**src/rtl/keypad_scan_ctrl_if.sv**
```systemverilog
// Key-event handshake between the keypad scanner (master) and the note/tone logic (slave).
interface keypad_scan_ctrl_if;
  logic       evt_valid;
  logic       evt_ready;
  logic [3:0] evt_code;
  logic       evt_press;

  modport master (output evt_valid, output evt_code, output evt_press, input evt_ready);
  modport slave  (input evt_valid, input evt_code, input evt_press, output evt_ready);
endinterface

```
**src/rtl/keypad_scan_ctrl.sv**
```systemverilog
// 4x4 keypad scanner: continuous column strobe, frame-level debounce of single keys,
// press/release events queued in a first-word-fall-through FIFO.
module keypad_scan_ctrl #(
  parameter int SCAN_DIV   = 524288,
  parameter int DEBOUNCE   = 3,
  parameter int FIFO_DEPTH = 4
) (
  input  logic               clk,
  input  logic               rst_n,
  input  logic [3:0]         row_in,
  output logic [3:0]         col_out,
  keypad_scan_ctrl_if.master evt,
  output logic               held_valid,
  output logic [3:0]         held_code,
  output logic               overflow
);
  localparam int SW = $clog2(SCAN_DIV);
  localparam int AW = $clog2(FIFO_DEPTH);
  localparam int CW = $clog2(DEBOUNCE + 1);
  localparam logic [SW-1:0] SLOT_LAST = SW'(SCAN_DIV - 1);
  localparam logic [CW-1:0] AGREE_MAX = CW'(DEBOUNCE);
  localparam logic [AW:0]   FIFO_FULL = (AW+1)'(FIFO_DEPTH);

  typedef enum logic [1:0] {
    ST_SCAN     = 2'd0,
    ST_EMIT_REL = 2'd1,
    ST_EMIT_PRS = 2'd2
  } state_t;

  function automatic logic [4:0] popcnt16(input logic [15:0] v);
    logic [4:0] n;
    n = 5'd0;
    for (int i = 0; i < 16; i++) begin
      n = n + {4'd0, v[i]};
    end
    return n;
  endfunction

  function automatic logic [3:0] lowest_idx16(input logic [15:0] v);
    logic [3:0] idx;
    idx = 4'd0;
    for (int i = 15; i >= 0; i--) begin
      if (v[i]) begin
        idx = 4'(i);
      end else begin
        idx = idx;
      end
    end
    return idx;
  endfunction

  logic [SW-1:0] slot_cnt_r;
  logic [1:0]    col_idx_r;
  logic [3:0]    col_r;
  logic          slot_end_s;
  logic          frame_end_s;
  logic [15:0]   snap_r;
  logic [15:0]   snap_nx_s;
  logic [4:0]    ones_s;
  logic          cand_ok_s;
  logic [4:0]    cand_s;
  logic [4:0]    last_r;
  logic [CW-1:0] agree_r;
  state_t        state_r;
  state_t        state_nx_s;
  logic [4:0]    stable_r;
  logic [3:0]    old_code_r;
  logic          fire_s;
  logic          push_s;
  logic [3:0]    push_code_s;
  logic          push_press_s;
  logic [4:0]    mem_r [FIFO_DEPTH];
  logic [AW-1:0] wr_ptr_r;
  logic [AW-1:0] rd_ptr_r;
  logic [AW-1:0] rd_nx_s;
  logic [AW:0]   count_r;
  logic [AW:0]   count_nx_s;
  logic          pop_s;
  logic          push_ok_s;
  logic          drop_s;
  logic [4:0]    head_nx_s;
  logic          evt_valid_r;
  logic [3:0]    evt_code_r;
  logic          evt_press_r;
  logic          ovf_r;

  assign slot_end_s  = (slot_cnt_r == SLOT_LAST);
  assign frame_end_s = slot_end_s && (col_idx_r == 2'd3);

  // Column slot timer and one-hot strobe rotation
  always_ff @(posedge clk or negedge rst_n) begin
    if (!rst_n) begin
      slot_cnt_r <= '0;
      col_idx_r  <= 2'd0;
      col_r      <= 4'b0001;
    end else if (slot_end_s) begin
      slot_cnt_r <= '0;
      col_idx_r  <= col_idx_r + 2'd1;
      col_r      <= {col_r[2:0], col_r[3]};
    end else begin
      slot_cnt_r <= slot_cnt_r + SW'(1);
    end
  end

  // Snapshot bit 4*row+col is the key code; the frame-end view includes the sample taken now
  always_comb begin
    snap_nx_s = snap_r;
    for (int r = 0; r < 4; r++) begin
      snap_nx_s[{r[1:0], col_idx_r}] = row_in[r];
    end
  end

  // Row samples taken on the last cycle of each slot
  always_ff @(posedge clk or negedge rst_n) begin
    if (!rst_n) begin
      snap_r <= 16'd0;
    end else if (slot_end_s) begin
      snap_r <= snap_nx_s;
    end
  end

  // Candidate {key present, code}; chords and ghosting make the frame unusable
  always_comb begin
    ones_s    = popcnt16(snap_nx_s);
    cand_ok_s = (ones_s <= 5'd1);
    if (ones_s == 5'd1) begin
      cand_s = {1'b1, lowest_idx16(snap_nx_s)};
    end else begin
      cand_s = 5'd0;
    end
  end

  // Frame-agreement counter
  always_ff @(posedge clk or negedge rst_n) begin
    if (!rst_n) begin
      last_r  <= 5'd0;
      agree_r <= '0;
    end else if (frame_end_s && cand_ok_s) begin
      if (cand_s != last_r) begin
        last_r  <= cand_s;
        agree_r <= CW'(1);
      end else if (agree_r != AGREE_MAX) begin
        agree_r <= agree_r + CW'(1);
      end else begin
        agree_r <= agree_r;
      end
    end
  end

  // Event FSM state register
  always_ff @(posedge clk or negedge rst_n) begin
    if (!rst_n) begin
      state_r <= ST_SCAN;
    end else begin
      state_r <= state_nx_s;
    end
  end

  // Event FSM: a transition emits release-of-old and/or press-of-new, one cycle each
  always_comb begin
    state_nx_s   = state_r;
    fire_s       = 1'b0;
    push_s       = 1'b0;
    push_code_s  = 4'd0;
    push_press_s = 1'b0;
    case (state_r)
      ST_SCAN: begin
        if ((agree_r == AGREE_MAX) && (last_r != stable_r)) begin
          fire_s     = 1'b1;
          state_nx_s = stable_r[4] ? ST_EMIT_REL : ST_EMIT_PRS;
        end else begin
          state_nx_s = ST_SCAN;
        end
      end
      ST_EMIT_REL: begin
        push_s       = 1'b1;
        push_code_s  = old_code_r;
        push_press_s = 1'b0;
        state_nx_s   = stable_r[4] ? ST_EMIT_PRS : ST_SCAN;
      end
      ST_EMIT_PRS: begin
        push_s       = 1'b1;
        push_code_s  = stable_r[3:0];
        push_press_s = 1'b1;
        state_nx_s   = ST_SCAN;
      end
      default: begin
        state_nx_s = ST_SCAN;
      end
    endcase
  end

  // Debounced stable state; NONE is encoded as all-zero so held_code reads 0
  always_ff @(posedge clk or negedge rst_n) begin
    if (!rst_n) begin
      stable_r   <= 5'd0;
      old_code_r <= 4'd0;
    end else if (fire_s) begin
      old_code_r <= stable_r[3:0];
      stable_r   <= last_r;
    end
  end

  // A push on a full FIFO still lands if the head is being popped in the same cycle
  always_comb begin
    pop_s      = evt_valid_r & evt.evt_ready;
    push_ok_s  = push_s & ((count_r != FIFO_FULL) | pop_s);
    drop_s     = push_s & ~push_ok_s;
    count_nx_s = count_r + {AW'(0), push_ok_s} - {AW'(0), pop_s};
    if (pop_s) begin
      rd_nx_s = rd_ptr_r + AW'(1);
    end else begin
      rd_nx_s = rd_ptr_r;
    end
    if (count_nx_s == '0) begin
      head_nx_s = 5'd0;
    end else if (push_ok_s && (wr_ptr_r == rd_nx_s)) begin
      head_nx_s = {push_press_s, push_code_s};
    end else begin
      head_nx_s = mem_r[rd_nx_s];
    end
  end

  // FIFO storage and write pointer
  always_ff @(posedge clk or negedge rst_n) begin
    if (!rst_n) begin
      for (int i = 0; i < FIFO_DEPTH; i++) begin
        mem_r[i] <= 5'd0;
      end
      wr_ptr_r <= '0;
    end else if (push_ok_s) begin
      mem_r[wr_ptr_r] <= {push_press_s, push_code_s};
      wr_ptr_r        <= wr_ptr_r + AW'(1);
    end
  end

  // Read side with a registered head so the event outputs come straight from flops
  always_ff @(posedge clk or negedge rst_n) begin
    if (!rst_n) begin
      rd_ptr_r    <= '0;
      count_r     <= '0;
      evt_valid_r <= 1'b0;
      evt_code_r  <= 4'd0;
      evt_press_r <= 1'b0;
      ovf_r       <= 1'b0;
    end else begin
      rd_ptr_r    <= rd_nx_s;
      count_r     <= count_nx_s;
      evt_valid_r <= (count_nx_s != '0);
      evt_code_r  <= head_nx_s[3:0];
      evt_press_r <= head_nx_s[4];
      ovf_r       <= ovf_r | drop_s;
    end
  end

  assign col_out       = col_r;
  assign evt.evt_valid = evt_valid_r;
  assign evt.evt_code  = evt_code_r;
  assign evt.evt_press = evt_press_r;
  assign held_valid    = stable_r[4];
  assign held_code     = stable_r[3:0];
  assign overflow      = ovf_r;
endmodule

```
**src/flat_wrapper.sv**
```systemverilog
// flat-port wrapper written by rule: the top's interface ports become plain ports
module keypad_scan_ctrl_flat 
#(
  parameter int SCAN_DIV   = 524288,
  parameter int DEBOUNCE   = 3,
  parameter int FIFO_DEPTH = 4
)
  (clk, rst_n, row_in, col_out, held_valid, held_code, overflow, evt_evt_valid, evt_evt_code, evt_evt_press, evt_evt_ready);
  keypad_scan_ctrl_if evt_i ();
  input  logic clk;
  input  logic rst_n;
  input  logic [3:0] row_in;
  output logic [3:0] col_out;
  output logic held_valid;
  output logic [3:0] held_code;
  output logic overflow;
  output wire logic [$bits(evt_i.evt_valid)-1:0] evt_evt_valid;
  output wire logic [$bits(evt_i.evt_code)-1:0] evt_evt_code;
  output wire logic [$bits(evt_i.evt_press)-1:0] evt_evt_press;
  input wire logic [$bits(evt_i.evt_ready)-1:0] evt_evt_ready;
  assign evt_evt_valid = evt_i.evt_valid;
  assign evt_evt_code = evt_i.evt_code;
  assign evt_evt_press = evt_i.evt_press;
  assign evt_i.evt_ready = evt_evt_ready;
  keypad_scan_ctrl #(.SCAN_DIV(SCAN_DIV), .DEBOUNCE(DEBOUNCE), .FIFO_DEPTH(FIFO_DEPTH)) u_core (.clk(clk), .rst_n(rst_n), .row_in(row_in), .col_out(col_out), .evt(evt_i), .held_valid(held_valid), .held_code(held_code), .overflow(overflow));
endmodule
```
**config.mk**
```make
export PLATFORM = ihp-sg13g2
export DESIGN_NAME = keypad_scan_ctrl_flat
export DESIGN_NICKNAME = d
export VERILOG_FILES = /design/src/rtl/keypad_scan_ctrl_if.sv /design/src/rtl/keypad_scan_ctrl.sv /design/src/flat_wrapper.sv
export SDC_FILE = /design/constraint.sdc
export NUM_CORES = 1
export LEC_CHECK = 0
export BUFFER_PORTS_ARGS = -buffer_cell sg13g2_buf_2
export CAP_MARGIN = 10
export CORE_MARGIN = 20
export CORE_UTILIZATION = 40
export CTS_BUF_LIST = sg13g2_buf_8
export DETAILED_ROUTE_END_ITERATION = 8
export MAX_ROUTING_LAYER = Metal4
export PLACE_DENSITY = 0.68
export SLEW_MARGIN = 20
export SYNTH_ARGS = -nofsm -noshare
export SYNTH_HDL_FRONTEND = slang
export SYNTH_SLANG_ARGS = --single-unit
```
**constraint.sdc**
```tcl
create_clock -name clk -period 3.71 [get_ports clk]
set_input_delay 0.1855 -clock clk [delete_from_list [all_inputs] [get_ports clk]]
set_output_delay 0.1855 -clock clk [all_outputs]
set_load 0.02 [all_outputs]
```
# Yosys cells after proc, flatten, opt, wreduce, memory -nomap -nowiden
# Cells that the tools add are included.
dict set report totals {
  ff_bits 93
  in_bits 7
  output_inout_bits 16
}
dict set report classes {
  n_addsub 22
  n_lt_le_gt_ge 12
  eq_ne 11
  mux 50
  bitwise 8
  reduce_logical 16
}
# operator count
set op_table {}
lappend op_table {{$add A5 B1 Y5} 14}
lappend op_table {{$bwmux W16} 4}
lappend op_table {{$mux W4} 16}
lappend op_table {{$mux W5} 6}
lappend op_table {{$bwmux W20} 1}
lappend op_table {{$add A19 B1 Y19 const B} 1}
lappend op_table {{$eq A19 B19 Y1 const B} 1}
lappend op_table {{$mux W19} 1}
lappend op_table {{$mux W2} 6}
lappend op_table {{$bmux W5 S2} 1}
lappend op_table {{$demux W5 S2} 1}
lappend op_table {{$lt A4 B5 Y1 const B} 2}
lappend op_table {{$ne A5 B5 Y1} 2}
lappend op_table {{$logic_and A1 B1 Y1} 9}
lappend op_table {{$add A2 B1 Y2 const B} 4}
lappend op_table {{$demux W1 S2} 4}
lappend op_table {{$ge A4 B1 Y1 const B} 2}
lappend op_table {{$mux W1} 8}
lappend op_table {{$pmux W4 S2} 1}
lappend op_table {{$eq A2 B2 Y1 const B} 3}
lappend op_table {{$ge A3 B3 Y1 const B} 2}
lappend op_table {{$not A2 Y3} 2}
lappend op_table {{$eq A5 B1 Y1 const B} 1}
lappend op_table {{$le A5 B1 Y1 const B} 1}
lappend op_table {{22 further kinds} 26}

# Logic depth before layout (Yosys ltp)
# Gate-level depths: netlist (run 1).
dict set report logic_depth {
  ltp_word 28
  depth_mapped 14
  mapped_depth_nobuf 11
}

# Worst setup path after synthesis (run 1)
# Ideal clock, no wire load.
dict set report synth_timing {
  path_kind {reg-to-reg}
  from {register u_core.slot_cnt_r[1]}
  to {register u_core.agree_r[0]}
  setup_time_ns 0.127
  arrival_time_ns 1.979
  slack_ns 1.604
  path_stages_with_launch 15
  path_buffers 3
  synth_period_minus_slack_ns 2.106
  cell_sequence {dfrbpq_1 -> and4_1 -> buf_2 -> nand4_1 -> or4_1 -> buf_4 -> nor3_2 -> and3_2 -> nand2_1 -> buf_4 -> or3_1 -> nor4_2 -> nand3b_1 -> o21ai_1 -> a21oi_1}
}
dict set report synth_via {
  elab_chain_len 4
}
# element line
set synth_rtl {}
lappend synth_rtl {{from (decl)} keypad_scan_ctrl.sv:52} ;# logic [SW-1:0] slot_cnt_r;
lappend synth_rtl {{from (signal assigned)} keypad_scan_ctrl.sv:101} ;# slot_cnt_r <= slot_cnt_r + SW'(1);
lappend synth_rtl {{$eq A19 B19 Y1} keypad_scan_ctrl.sv:87} ;# assign slot_end_s = (slot_cnt_r == SLOT_LAST);
lappend synth_rtl {{$logic_and A1 B1 Y1} keypad_scan_ctrl.sv:88} ;# assign frame_end_s = slot_end_s && (col_idx_r == 2'd3);
lappend synth_rtl {{$logic_and A1 B1 Y1} keypad_scan_ctrl.sv:138} ;# end else if (frame_end_s && cand_ok_s) begin
lappend synth_rtl {{$reduce_and A2 Y1 (no source line)} -}
lappend synth_rtl {{to (signal assigned)} keypad_scan_ctrl.sv:143} ;# agree_r <= agree_r + CW'(1);
lappend synth_rtl {{to (signal assigned)} keypad_scan_ctrl.sv:145} ;# agree_r <= agree_r;
lappend synth_rtl {{to (decl)} keypad_scan_ctrl.sv:63} ;# logic [CW-1:0] agree_r;
# No other way between the ends.
# A chain may end at the register's enable or synchronous reset.

# Worst setup path in the final report (run 1)
dict set report layout_timing {
  from {register u_core.col_idx_r[1]}
  to {register u_core.agree_r[0]}
}
dict set report layout_via {
  elab_chain_len 28
  word_cells_on_any_way 65
  cone_classes {add/sub: 15; order compare: 9; eq/ne: 3; mux: 30; reduce/logical: 8}
}
# element line
set layout_rtl {}
lappend layout_rtl {{from (decl)} keypad_scan_ctrl.sv:53} ;# logic [1:0] col_idx_r;
lappend layout_rtl {{from (signal assigned)} keypad_scan_ctrl.sv:98} ;# col_idx_r <= col_idx_r + 2'd1;
lappend layout_rtl {{$lt A2 B5 Y1 (not written as such) / $ge A2 B1 Y1 (equally long branches)} keypad_scan_ctrl.sv:109} ;# snap_nx_s[{r[1:0], col_idx_r}] = row_in[r];
lappend layout_rtl {{$logic_and A1 B1 Y1 (not written as such)} keypad_scan_ctrl.sv:109}
lappend layout_rtl {{$mux W1 (not written as such)} keypad_scan_ctrl.sv:109}
lappend layout_rtl {{$demux W1 S2} keypad_scan_ctrl.sv:109}
lappend layout_rtl {{$bwmux W16 (4 in series)} keypad_scan_ctrl.sv:109}
lappend layout_rtl {{$add A1 B1 Y2} keypad_scan_ctrl.sv:34} ;# n = n + {4'd0, v[i]};
lappend layout_rtl {{$add A5 B1 Y5 (14 in series)} keypad_scan_ctrl.sv:34}
lappend layout_rtl {{$eq A5 B1 Y1} keypad_scan_ctrl.sv:126} ;# if (ones_s == 5'd1) begin
lappend layout_rtl {{$mux W5} keypad_scan_ctrl.sv:126}
lappend layout_rtl {{$ne A5 B5 Y1} keypad_scan_ctrl.sv:139} ;# if (cand_s != last_r) begin
lappend layout_rtl {{$reduce_bool A2 Y1 (no source line)} -}
lappend layout_rtl {{$reduce_and A2 Y1 (no source line)} -}
# Parallel ways exist; a longest one is shown, timed or not.

==> flow_summary.json, run 1 <==
{
  "grt_max_degree": 17,
  "violations": "fanout limit",
  "netlist_area_um2": 9790,
  "status": "complete, but fails checks",
  "ctsHoldBuffers": 0,
  "synth_area_leader_cell": "dfrbpq_1",
  "worstPathRequired_ns": 3.81,
  "syn_inst": 576,
  "fp.dieW_um": 196,
  "setup_viol": 0,
  "hold_violations": 0,
  "wl_metal4_um": 475,
  "rows": 40,
  "die_h_um": 196,
  "wl_metal2_um": 8450,
  "vias_per_cell": 6.56,
  "ys_warn_count": 1,
  "grt_overflow": 0,
  "area_delta_synth_final_pct": 5.23,
  "cts_root_buffer": "buf_8",
  "power_density_nw_per_um2": 219,
  "finish.utilization_pct": 43.7,
  "startpoint_type": "flip-flop",
  "dieArea_um2": 38600,
  "place_congestion": 0.597,
  "drc": 0,
  "setup_tns_ns": 0,
  "regArea_um2": 4560,
  "maxCapViolCount": 0,
  "min_path_type": "input pin to async pin",
  "p_int_uw": 1860,
  "highest_layer": "Metal4",
  "dr.pass1.iters": 4,
  "drt_wl_total_um": 16100,
  "synth.top_cell.area_share_pct": 46.5,
  "grt_pass1_wl_um": 26600,
  "cts_tree": "built",
  "max_freq_mhz": 381,
  "layout-drive-gt1-share_pct": 7.36,
  "nFillCells": 1432,
  "avgRoutedWirePerCell_um": 26.4,
  "end_kind": "flip-flop",
  "p_leak_uw": 0.876,
  "start_util_pct": 41.5,
  "rsz0062_at_grt": "false",
  "synth.yosys.seq_area_share_pct": 46.5,
  "seqPwrFrac_pct": 61.8,
  "clkTransAtPathRegs_ns": 0.03,
  "clk_latency_ns": 0.23,
  "cts_buffers": 17,
  "ir_drop_mv": 1.86,
  "port_buffers": 22,
  "fin_crit_ns": 2.62,
  "yosys-top-cells-area": "dfrbpq_1, mux2_1, xnor2_1",
  "fin_nets": 617,
  "switchingPower_uw": 388,
  "synth.net_count": 583,
  "ant_nets": 0,
  "h-tree-depth": 4,
  "cp_max_fo": 8,
  "drv_slew": 0,
  "route.metal3.wl_um": 7200,
  "cts_sinks": 93,
  "clockBufferDepth": 2,
  "multi_input_area_um2": 4710,
  "worst_pin_slew_ns": 0.684,
  "cts_setup_buffers": 0,
  "grt_pass1_vias": 4220,
  "nWellTaps": 0,
  "grt_usage_pct": 7.94,
  "clockPowerShare_pct": 25.9,
  "synth_seq_cells": 93,
  "antenna_found_initial": 0,
  "synth_cell_types": 36,
  "drv_fanout": 1,
  "slew_headroom_pct": 72.7,
  "clock_skew_ns": 0.00925,
  "detail_route.iter0.violations": 181,
  "cts_resized": 0,
  "synth-main-ff-cell": "dfrbpq_1",
  "p_sw_share_pct": 17.2,
  "min_period_over_period_pct": 70.8,
  "dp_hpwl_um": 12400,
  "syn_area_per_cell_um2": 17.0,
  "boundaryPins": 23,
  "num_vias": 4009,
  "coreArea_um2": 23600,
  "worstSetupPathType": "flip-flop to flip-flop",
  "comb_power_share_pct": 12.2,
  "worstPathArrival_ns": 2.73,
  "diodes": 0
}
[worst paths after layout]
check                                                startpoint                              to  slack [ns]  depth (start not counted)
worst min register to register   u_core.slot_cnt_r[8]$_DFF_PN0_  u_core.slot_cnt_r[8]$_DFF_PN0_        0.28                          1
max in group asynchronous                                 rst_n  u_core.stable_r[3]$_DFFE_PN0P_        2.48                          5
worst max-delay path            u_core.col_idx_r[1]$_DFFE_PN0P_   u_core.agree_r[0]$_DFFE_PN0P_        1.09                         13
worst min-delay path                                      rst_n     u_core.mem_r[1]$_DFFE_PN0P_        0.18                          1
min in group clk                                      row_in[3]   u_core.snap_r[14]$_DFFE_PN0P_        0.19                          2
worst max register to register  u_core.col_idx_r[1]$_DFFE_PN0P_   u_core.agree_r[0]$_DFFE_PN0P_        1.09                         13
[registers in the layout (all words and copies together) (netlist names), 2 cells and up]
register             count
u_core.agree_r           2
u_core.col_idx_r         2
u_core.col_out           4
u_core.count_r           3
u_core.evt.evt_code      4
u_core.last_r            5
u_core.mem_r            20
u_core.old_code_r        4
u_core.rd_ptr_r          2
u_core.slot_cnt_r       19
u_core.snap_r           16
u_core.stable_r          5
u_core.state_r           2
u_core.wr_ptr_r          2
[layout make-up]
class / instances / area share [%]
Multi-Input combinational cell: 410 / 45.7
Clock buffer: 17 / 3.89
Clock inverter: 3 / 0.159
Sequential cell: 93 / 44.2
Inverter: 32 / 1.69
Timing Repair Buffer: 56 / 4.33
[synthesized netlist by cell type, drive strengths merged (11+ instances only)]
cell,instances
a21oi,20
and2,16
buf,41
dfrbpq,93
inv,32
mux2,51
nand2,58
nand2b,12
nor2,40
nor2b,11
o21ai,53
xnor2,46
xor2,17
[logic make-up (layout without fill, tap and decap cells)]
family | after synthesis | in the layout | share of synthesized area (%)
xor gates and xnor gates | 63 | 63 | 9.34
and+or+nand+nor | 196 | 196 | 17.7
buffers and inverters | 73 | 108 | 5.38
AOI/OAI and AO/OA | 95 | 95 | 9.60
DFF | 93 | 93 | 46.5
muxes | 56 | 56 | 11.4
[routing by layer]
layer,vias to the layer above,global-route usage [%]
Metal5,-,-
Metal3,85,9.12
Metal2,1833,14.3
Metal4,0,0.0343
Metal1,2091,-
[power groups by stage]
stage | Combinational [uW] | Sequential [uW] | Clock (uW)
global placement | 266 | 1400 | 0
CTS | 275 | 1390 | 593
detailed placement | 275 | 1410 | 0
finish | 276 | 1390 | 585
global route | 297 | 1390 | 627
floorplan | 222 | 1400 | 0
[critical path, cell delays in order (launching register included)]
cell      delay, ns
dfrbpq_1       0.24
buf_1          0.22
nand2_1        0.26
mux2_1         0.24
xnor2_1        0.11
xnor2_1        0.12
xnor2_1        0.20
xor2_1         0.25
o21ai_1        0.17
nor4_2         0.23
buf_1          0.19
nand3b_1       0.13
o21ai_1        0.11
a21oi_1        0.05
[layout by cell type, fill, tap and decap left out, types with 3 or more instances in the layout]
cell / n
dfrbpq_1: 93
nand2_1: 58
o21ai_1: 53
mux2_1: 50
xnor2_1: 46
nor2_1: 39
inv_1: 35
buf_1: 34
buf_2: 22
a21oi_1: 20
xor2_1: 17
buf_8: 17
and2_1: 16
nor2b_1: 11
nand2b_1: 11
nand3_1: 10
or2_1: 9
a22oi_1: 9
nor3_1: 9
a221oi_1: 8
and4_1: 5
nand4_1: 5
or3_1: 5
mux4_1: 5
a21o_1: 5
and3_1: 4
or4_1: 3
nor4_1: 3
nand3b_1: 3
[through the flow]
step | cells | cell area, um^2 | worst slack (ns) | total power, uW | hold WS (ns)
after global routing | 611 | 10300 | 0.874 | 2320 | 0.179
after CTS | 611 | 10300 | 1.12 | 2260 | 0.173
final | 611 | 10300 | 1.09 | 2250 | 0.184
after detailed placement | 591 | 9880 | 1.12 | 1680 | 0.274
after floorplan | 576 | 9790 | 1.60 | 1630 | 0.259
after global placement | 591 | 9880 | 1.25 | 1670 | 0.269
No activity file was read; power rests on OpenSTA's default activity.
==> run 2: changes to the inputs <==
Settings changed: PLACE_DENSITY 0.68 to 0.7.
Clock period 3.71 ns to 2.3 ns, I/O delays scaled along.
==> flow_summary.json, run 2 (synthesized netlist as in run 1, its figures left out) <==
{
  "drc": 0,
  "worstPathArrival_ns": 2.27,
  "layout.cells.most_common": "dfrbpq_1",
  "cpPeakStageDelay_ns": 0.24,
  "grt_pass1_wl_um": 24800,
  "cts_tree": "built",
  "end_kind": "flip-flop",
  "worstPathRequired_ns": 2.42,
  "coreArea_um2": 23600,
  "status": "complete, but fails checks",
  "boundaryPins": 23,
  "switchingPower_uw": 617,
  "grt_overflow": 0,
  "worstSetupPathType": "flip-flop to flip-flop",
  "min_path_type": "input pin to flip-flop",
  "p_int_uw": 3010,
  "cp_max_fo": 7,
  "cp_cell_sequence": "nand2b_2 -> mux2_1 -> buf_1 -> a21o_1 -> nand3_1 -> a21oi_1 -> nor2_1 -> or3_1 -> nor4_2 -> buf_2 -> mux2_1",
  "slowest_stage": "nor4_2",
  "dp_hpwl_um": 11800,
  "wl_metal2_um": 8290,
  "fin_nets": 630,
  "power_density_nw_per_um2": 348,
  "seqPwrFrac_pct": 62.1,
  "drv_slew": 0,
  "nWellTaps": 0,
  "p_leak_uw": 0.883,
  "grt_max_degree": 17,
  "violations": "fanout limit",
  "cts_buffers": 17,
  "p_sw_share_pct": 17.0,
  "start_util_pct": 41.5,
  "layout_common_cells": "dfrbpq_1, nand2_1, o21ai_1",
  "dr.pass1.iters": 4,
  "wl_metal4_um": 245,
  "diodes": 0,
  "clockPowerShare_pct": 25.7,
  "max_freq_mhz": 464,
  "rows": 40,
  "grt_usage_pct": 7.52,
  "fin_crit_ns": 2.15,
  "clk_latency_ns": 0.23,
  "h-tree-depth": 4,
  "num_vias": 4065,
  "detail_route.iter0.violations": 143,
  "reg.largest.list": "u_core.mem_r (20), u_core.slot_cnt_r (19), u_core.snap_r (16)",
  "maxCapViolCount": 0,
  "hold_violations": 0,
  "comb_power_share_pct": 12.2,
  "crit_top_cell": "mux2_1",
  "min_period_over_period_pct": 93.6,
  "clockBufferDepth": 2,
  "top_register": "u_core.mem_r",
  "port_buffers": 22,
  "multi_input_area_um2": 4720,
  "layout-drive-gt1-share_pct": 8.81,
  "cts_root_buffer": "buf_8",
  "whs_ns": 0.112,
  "rrSetupSlack_ns": 0.15,
  "largest_reg_flops": 20,
  "route.metal3.wl_um": 6740,
  "area_delta_synth_final_pct": 6.47,
  "slew_headroom_pct": 80.4,
  "drt_wl_total_um": 15300,
  "fp.dieW_um": 196,
  "nFillCells": 1373,
  "place_congestion": 0.595,
  "drv_fanout": 1,
  "clock_skew_ns": 0.00607,
  "vias_per_cell": 6.51,
  "die_h_um": 196,
  "fin_total_pwr_uw": 3620,
  "regArea_um2": 4560,
  "antenna_found_initial": 0,
  "ir_drop_mv": 3.46,
  "cts_sinks": 93,
  "avgRoutedWirePerCell_um": 24.5,
  "ant_nets": 0,
  "startpoint_type": "flip-flop",
  "worst_pin_slew_ns": 0.491,
  "grt_pass1_vias": 4121,
  "dieArea_um2": 38600,
  "setup_viol": 0,
  "clkTransAtPathRegs_ns": 0.03
}
## run 2: worst max-delay path: cells and delay by family, from the launching register on
| family | cells | cell delay [ns] |
|---|---|---|
| mux | 2 | 0.34 |
| simple gates | 5 | 0.82 |
| compound gates | 2 | 0.34 |
| buf+inv | 2 | 0.30 |
| flops | 1 | 0.23 |
## run 2: per-layer routing
metal | vias to the layer above | share of wire (%) | GRT usage (%)
Metal3 | 65 | 44 | 8.58
Metal2 | 1874 | 54 | 13.7
Metal1 | 2126 | - | -
Metal5 | - | 0 | -
Metal4 | 0 | 1.6 | 0
## run 2: final timing paths
check                                                      from                               to  depth (start not counted)
worst min register to register        u_core.overflow$_DFF_PN0_        u_core.overflow$_DFF_PN0_                          1
max in group asynchronous                                 rst_n      u_core.count_r[2]$_DFF_PN0_                          4
min in group asynchronous                                 rst_n  u_core.slot_cnt_r[16]$_DFF_PN0_                          1
worst min-delay path                                  row_in[1]     u_core.snap_r[6]$_DFFE_PN0P_                          2
worst max register to register  u_core.col_idx_r[0]$_DFFE_PN0P_     u_core.last_r[3]$_DFFE_PN0P_                         11
worst max-delay path            u_core.col_idx_r[0]$_DFFE_PN0P_     u_core.last_r[3]$_DFFE_PN0P_                         11
## run 2: cell type report
class | count | share of cell area (%)
clock buffer | 17 | 3.85
clock inverter | 3 | 0.157
inverter | 32 | 1.67
multi-input combinational | 410 | 45.3
sequential | 93 | 43.7
timing repair buffer | 69 | 5.33
## run 2: repair_timing
action                                  4_1_cts  5_1_grt
hold endpoints to repair                      0        0
gates resized for setup                       0        7
hold buffers                                  0        0
setup buffers                                 0        5
endpoints found under the setup margin        0       11
## run 2: metrics by stage
| stage | area, um^2 | setup TNS, ns | setup slack [ns] | cells | utilization [%] |
|---|---|---|---|---|---|
| after floorplan | 9790 | 0 | 0.194 | 576 | - |
| after global placement | 9950 | 0 | 0.125 | 599 | 42.2 |
| after detailed placement | 9950 | 0 | 0.0742 | 599 | 42.2 |
| after CTS | 10400 | 0 | 0.0663 | 619 | 43.9 |
| after global routing | 10400 | -0.00402 | -0.00402 | 624 | 44.2 |
| final | 10400 | 0 | 0.147 | 624 | 44.2 |
## run 2: power by group through the flow
stage	clock (uW)	sequential, uW	combinational (uW)
4_1_cts	958	2250	443
3_3_place_gp	0	2270	436
2_1_floorplan	0	2260	358
5_1_grt	1000	2250	477
3_5_place_dp	0	2270	442
6_report	932	2250	443
==> run 3: changes to the inputs <==
Settings changed: GPL_TIMING_DRIVEN set to 0, PLACE_DENSITY 0.7 to 0.68.
Clock period 2.3 ns to 2.7 ns, I/O delays scaled along.
==> flow_summary.json, run 3 (synthesized netlist as in run 1, its figures left out) <==
{
  "top_register": "u_core.mem_r",
  "p_leak_uw": 0.860,
  "fin_nets": 658,
  "avgRoutedWirePerCell_um": 25.5,
  "nFillCells": 1408,
  "cp_cell_sequence": "buf_8 -> buf_1 -> nor2_2 -> mux2_2 -> xnor2_1 -> xnor2_1 -> xor2_1 -> o21ai_1 -> nor4_2 -> buf_2 -> nand3b_1 -> o21ai_1 -> a21oi_1",
  "cts_buffers": 17,
  "drc": 0,
  "worstPathRequired_ns": 2.80,
  "grt_overflow": 0,
  "worstPathArrival_ns": 2.58,
  "cts_tree": "built",
  "dieArea_um2": 38600,
  "rsz0062_at_grt": "false",
  "rows": 40,
  "boundaryPins": 23,
  "end_kind": "flip-flop",
  "cp_top_family": "XOR/XNOR gates",
  "min_path_type": "input pin to flip-flop",
  "setup_tns_ns": 0,
  "worstSetupPathType": "flip-flop to flip-flop",
  "dp_cells": 629,
  "worst_pin_slew_ns": 0.450,
  "layout_common_cells": "dfrbpq_1, buf_1, nand2_1",
  "max_freq_mhz": 405,
  "clockBufferDepth": 2,
  "port_buffers": 19,
  "reg.largest.list": "u_core.mem_r (20), u_core.slot_cnt_r (19), u_core.snap_r (16)",
  "regArea_um2": 4560,
  "power_density_nw_per_um2": 291,
  "dr.pass1.iters": 4,
  "grt_pass1_vias": 4384,
  "area_delta_synth_final_pct": 8.80,
  "cpPeakStageDelay_ns": 0.28,
  "final_cell_count_no_fill": 652,
  "coreArea_um2": 23600,
  "use_metal4_pct": 0.160,
  "fin_total_pwr_uw": 3100,
  "hold_violations": 0,
  "cts_root_buffer": "buf_8",
  "grt_max_degree": 17,
  "busiest_layer": "Metal2",
  "clk_latency_ns": 0.23,
  "dp_hpwl_um": 12900,
  "die_h_um": 196,
  "vias_per_cell": 6.42,
  "min_period_over_period_pct": 91.5,
  "layout-drive-gt1-share_pct": 7.98,
  "final_area_um2": 10700,
  "grt_usage_pct": 8.25,
  "cp_num_buf_inv": 3,
  "violations": "fanout limit",
  "ir_drop_mv": 3.41,
  "diodes": 0,
  "h-tree-depth": 4,
  "cts_sinks": 93,
  "multi_input_area_um2": 4710,
  "drt_wl_total_um": 16700,
  "metal3_usage_pct": 9.76,
  "slew_headroom_pct": 82.1,
  "status": "complete, but fails checks",
  "startpoint_type": "flip-flop",
  "detail_route.iter0.violations": 231,
  "grtUsagemetal2_pct": 14.4,
  "drv_slew": 0,
  "fp.dieW_um": 196,
  "slowest_stage": "mux2_2",
  "ant_nets": 0,
  "setup_viol": 0,
  "antenna_found_initial": 0,
  "cp_max_fo": 8,
  "fin_crit_ns": 2.47,
  "largest_reg_flops": 20,
  "drv_fanout": 1,
  "grt_pass1_wl_um": 27300,
  "clkTransAtPathRegs_ns": 0.03,
  "place_congestion": 0.595,
  "finish.utilization_pct": 45.2,
  "clock_skew_ns": 0.00514,
  "dpl_cell_area_um2": 10200,
  "layout.cells.most_common": "dfrbpq_1",
  "num_vias": 4184,
  "nWellTaps": 0,
  "start_util_pct": 41.5,
  "maxCapViolCount": 0
}
-- run 3: timing repair --
item / CTS / global route
setup buffers: 0 / 3
resized for setup: 0 / 2
setup endpoints to repair: 0 / 5
hold buffers: 0 / 0
-- run 3: final cells by class --
class | count | share of cell area [%]
plain buffers | 41 | 3.30
repair buffers | 56 | 4.17
flip-flops and latches | 93 | 42.8
inverters | 32 | 1.64
clock buffers | 17 | 3.76
multi-input cells | 410 | 44.2
clock inverters | 3 | 0.153
-- run 3: metal layers --
layer	routed length, um	vias to the layer above
Metal5	0	-
Metal4	465	0
Metal3	7520	79
Metal2	8670	1926
Metal1	-	2179
-- run 3: worst paths after layout --
check | start | end | cells after the start | slack (ns)
setup / recovery | u_core.col_idx_r[0]$_DFFE_PN0P_ | u_core.agree_r[0]$_DFFE_PN0P_ | 13 | 0.23
hold / removal | row_in[1] | u_core.snap_r[6]$_DFFE_PN0P_ | 2 | 0.13
setup reg to reg | u_core.col_idx_r[0]$_DFFE_PN0P_ | u_core.agree_r[0]$_DFFE_PN0P_ | 13 | 0.23
hold reg to reg | u_core.slot_cnt_r[3]$_DFF_PN0_ | u_core.slot_cnt_r[3]$_DFF_PN0_ | 1 | 0.28
max in group asynchronous | rst_n | u_core.old_code_r[0]$_DFFE_PN0P_ | 5 | 1.67
min in group asynchronous | rst_n | u_core.snap_r[12]$_DFFE_PN0P_ | 2 | 0.25
-- run 3: report_power, final --
group | internal, uW | switching (uW) | total, uW
clock | 462 | 334 | 796
sequential | 1890 | 18.2 | 1910
combinational | 211 | 179 | 390
-- run 3: through the flow --
stage | hold slack (ns) | worst slack (ns)
detailed placement | 0.278 | 0.0736
global route | 0.114 | 0.0345
global placement | 0.270 | 0.250
floorplan | 0.232 | 0.594
CTS | 0.109 | 0.0627
finish | 0.127 | 0.228
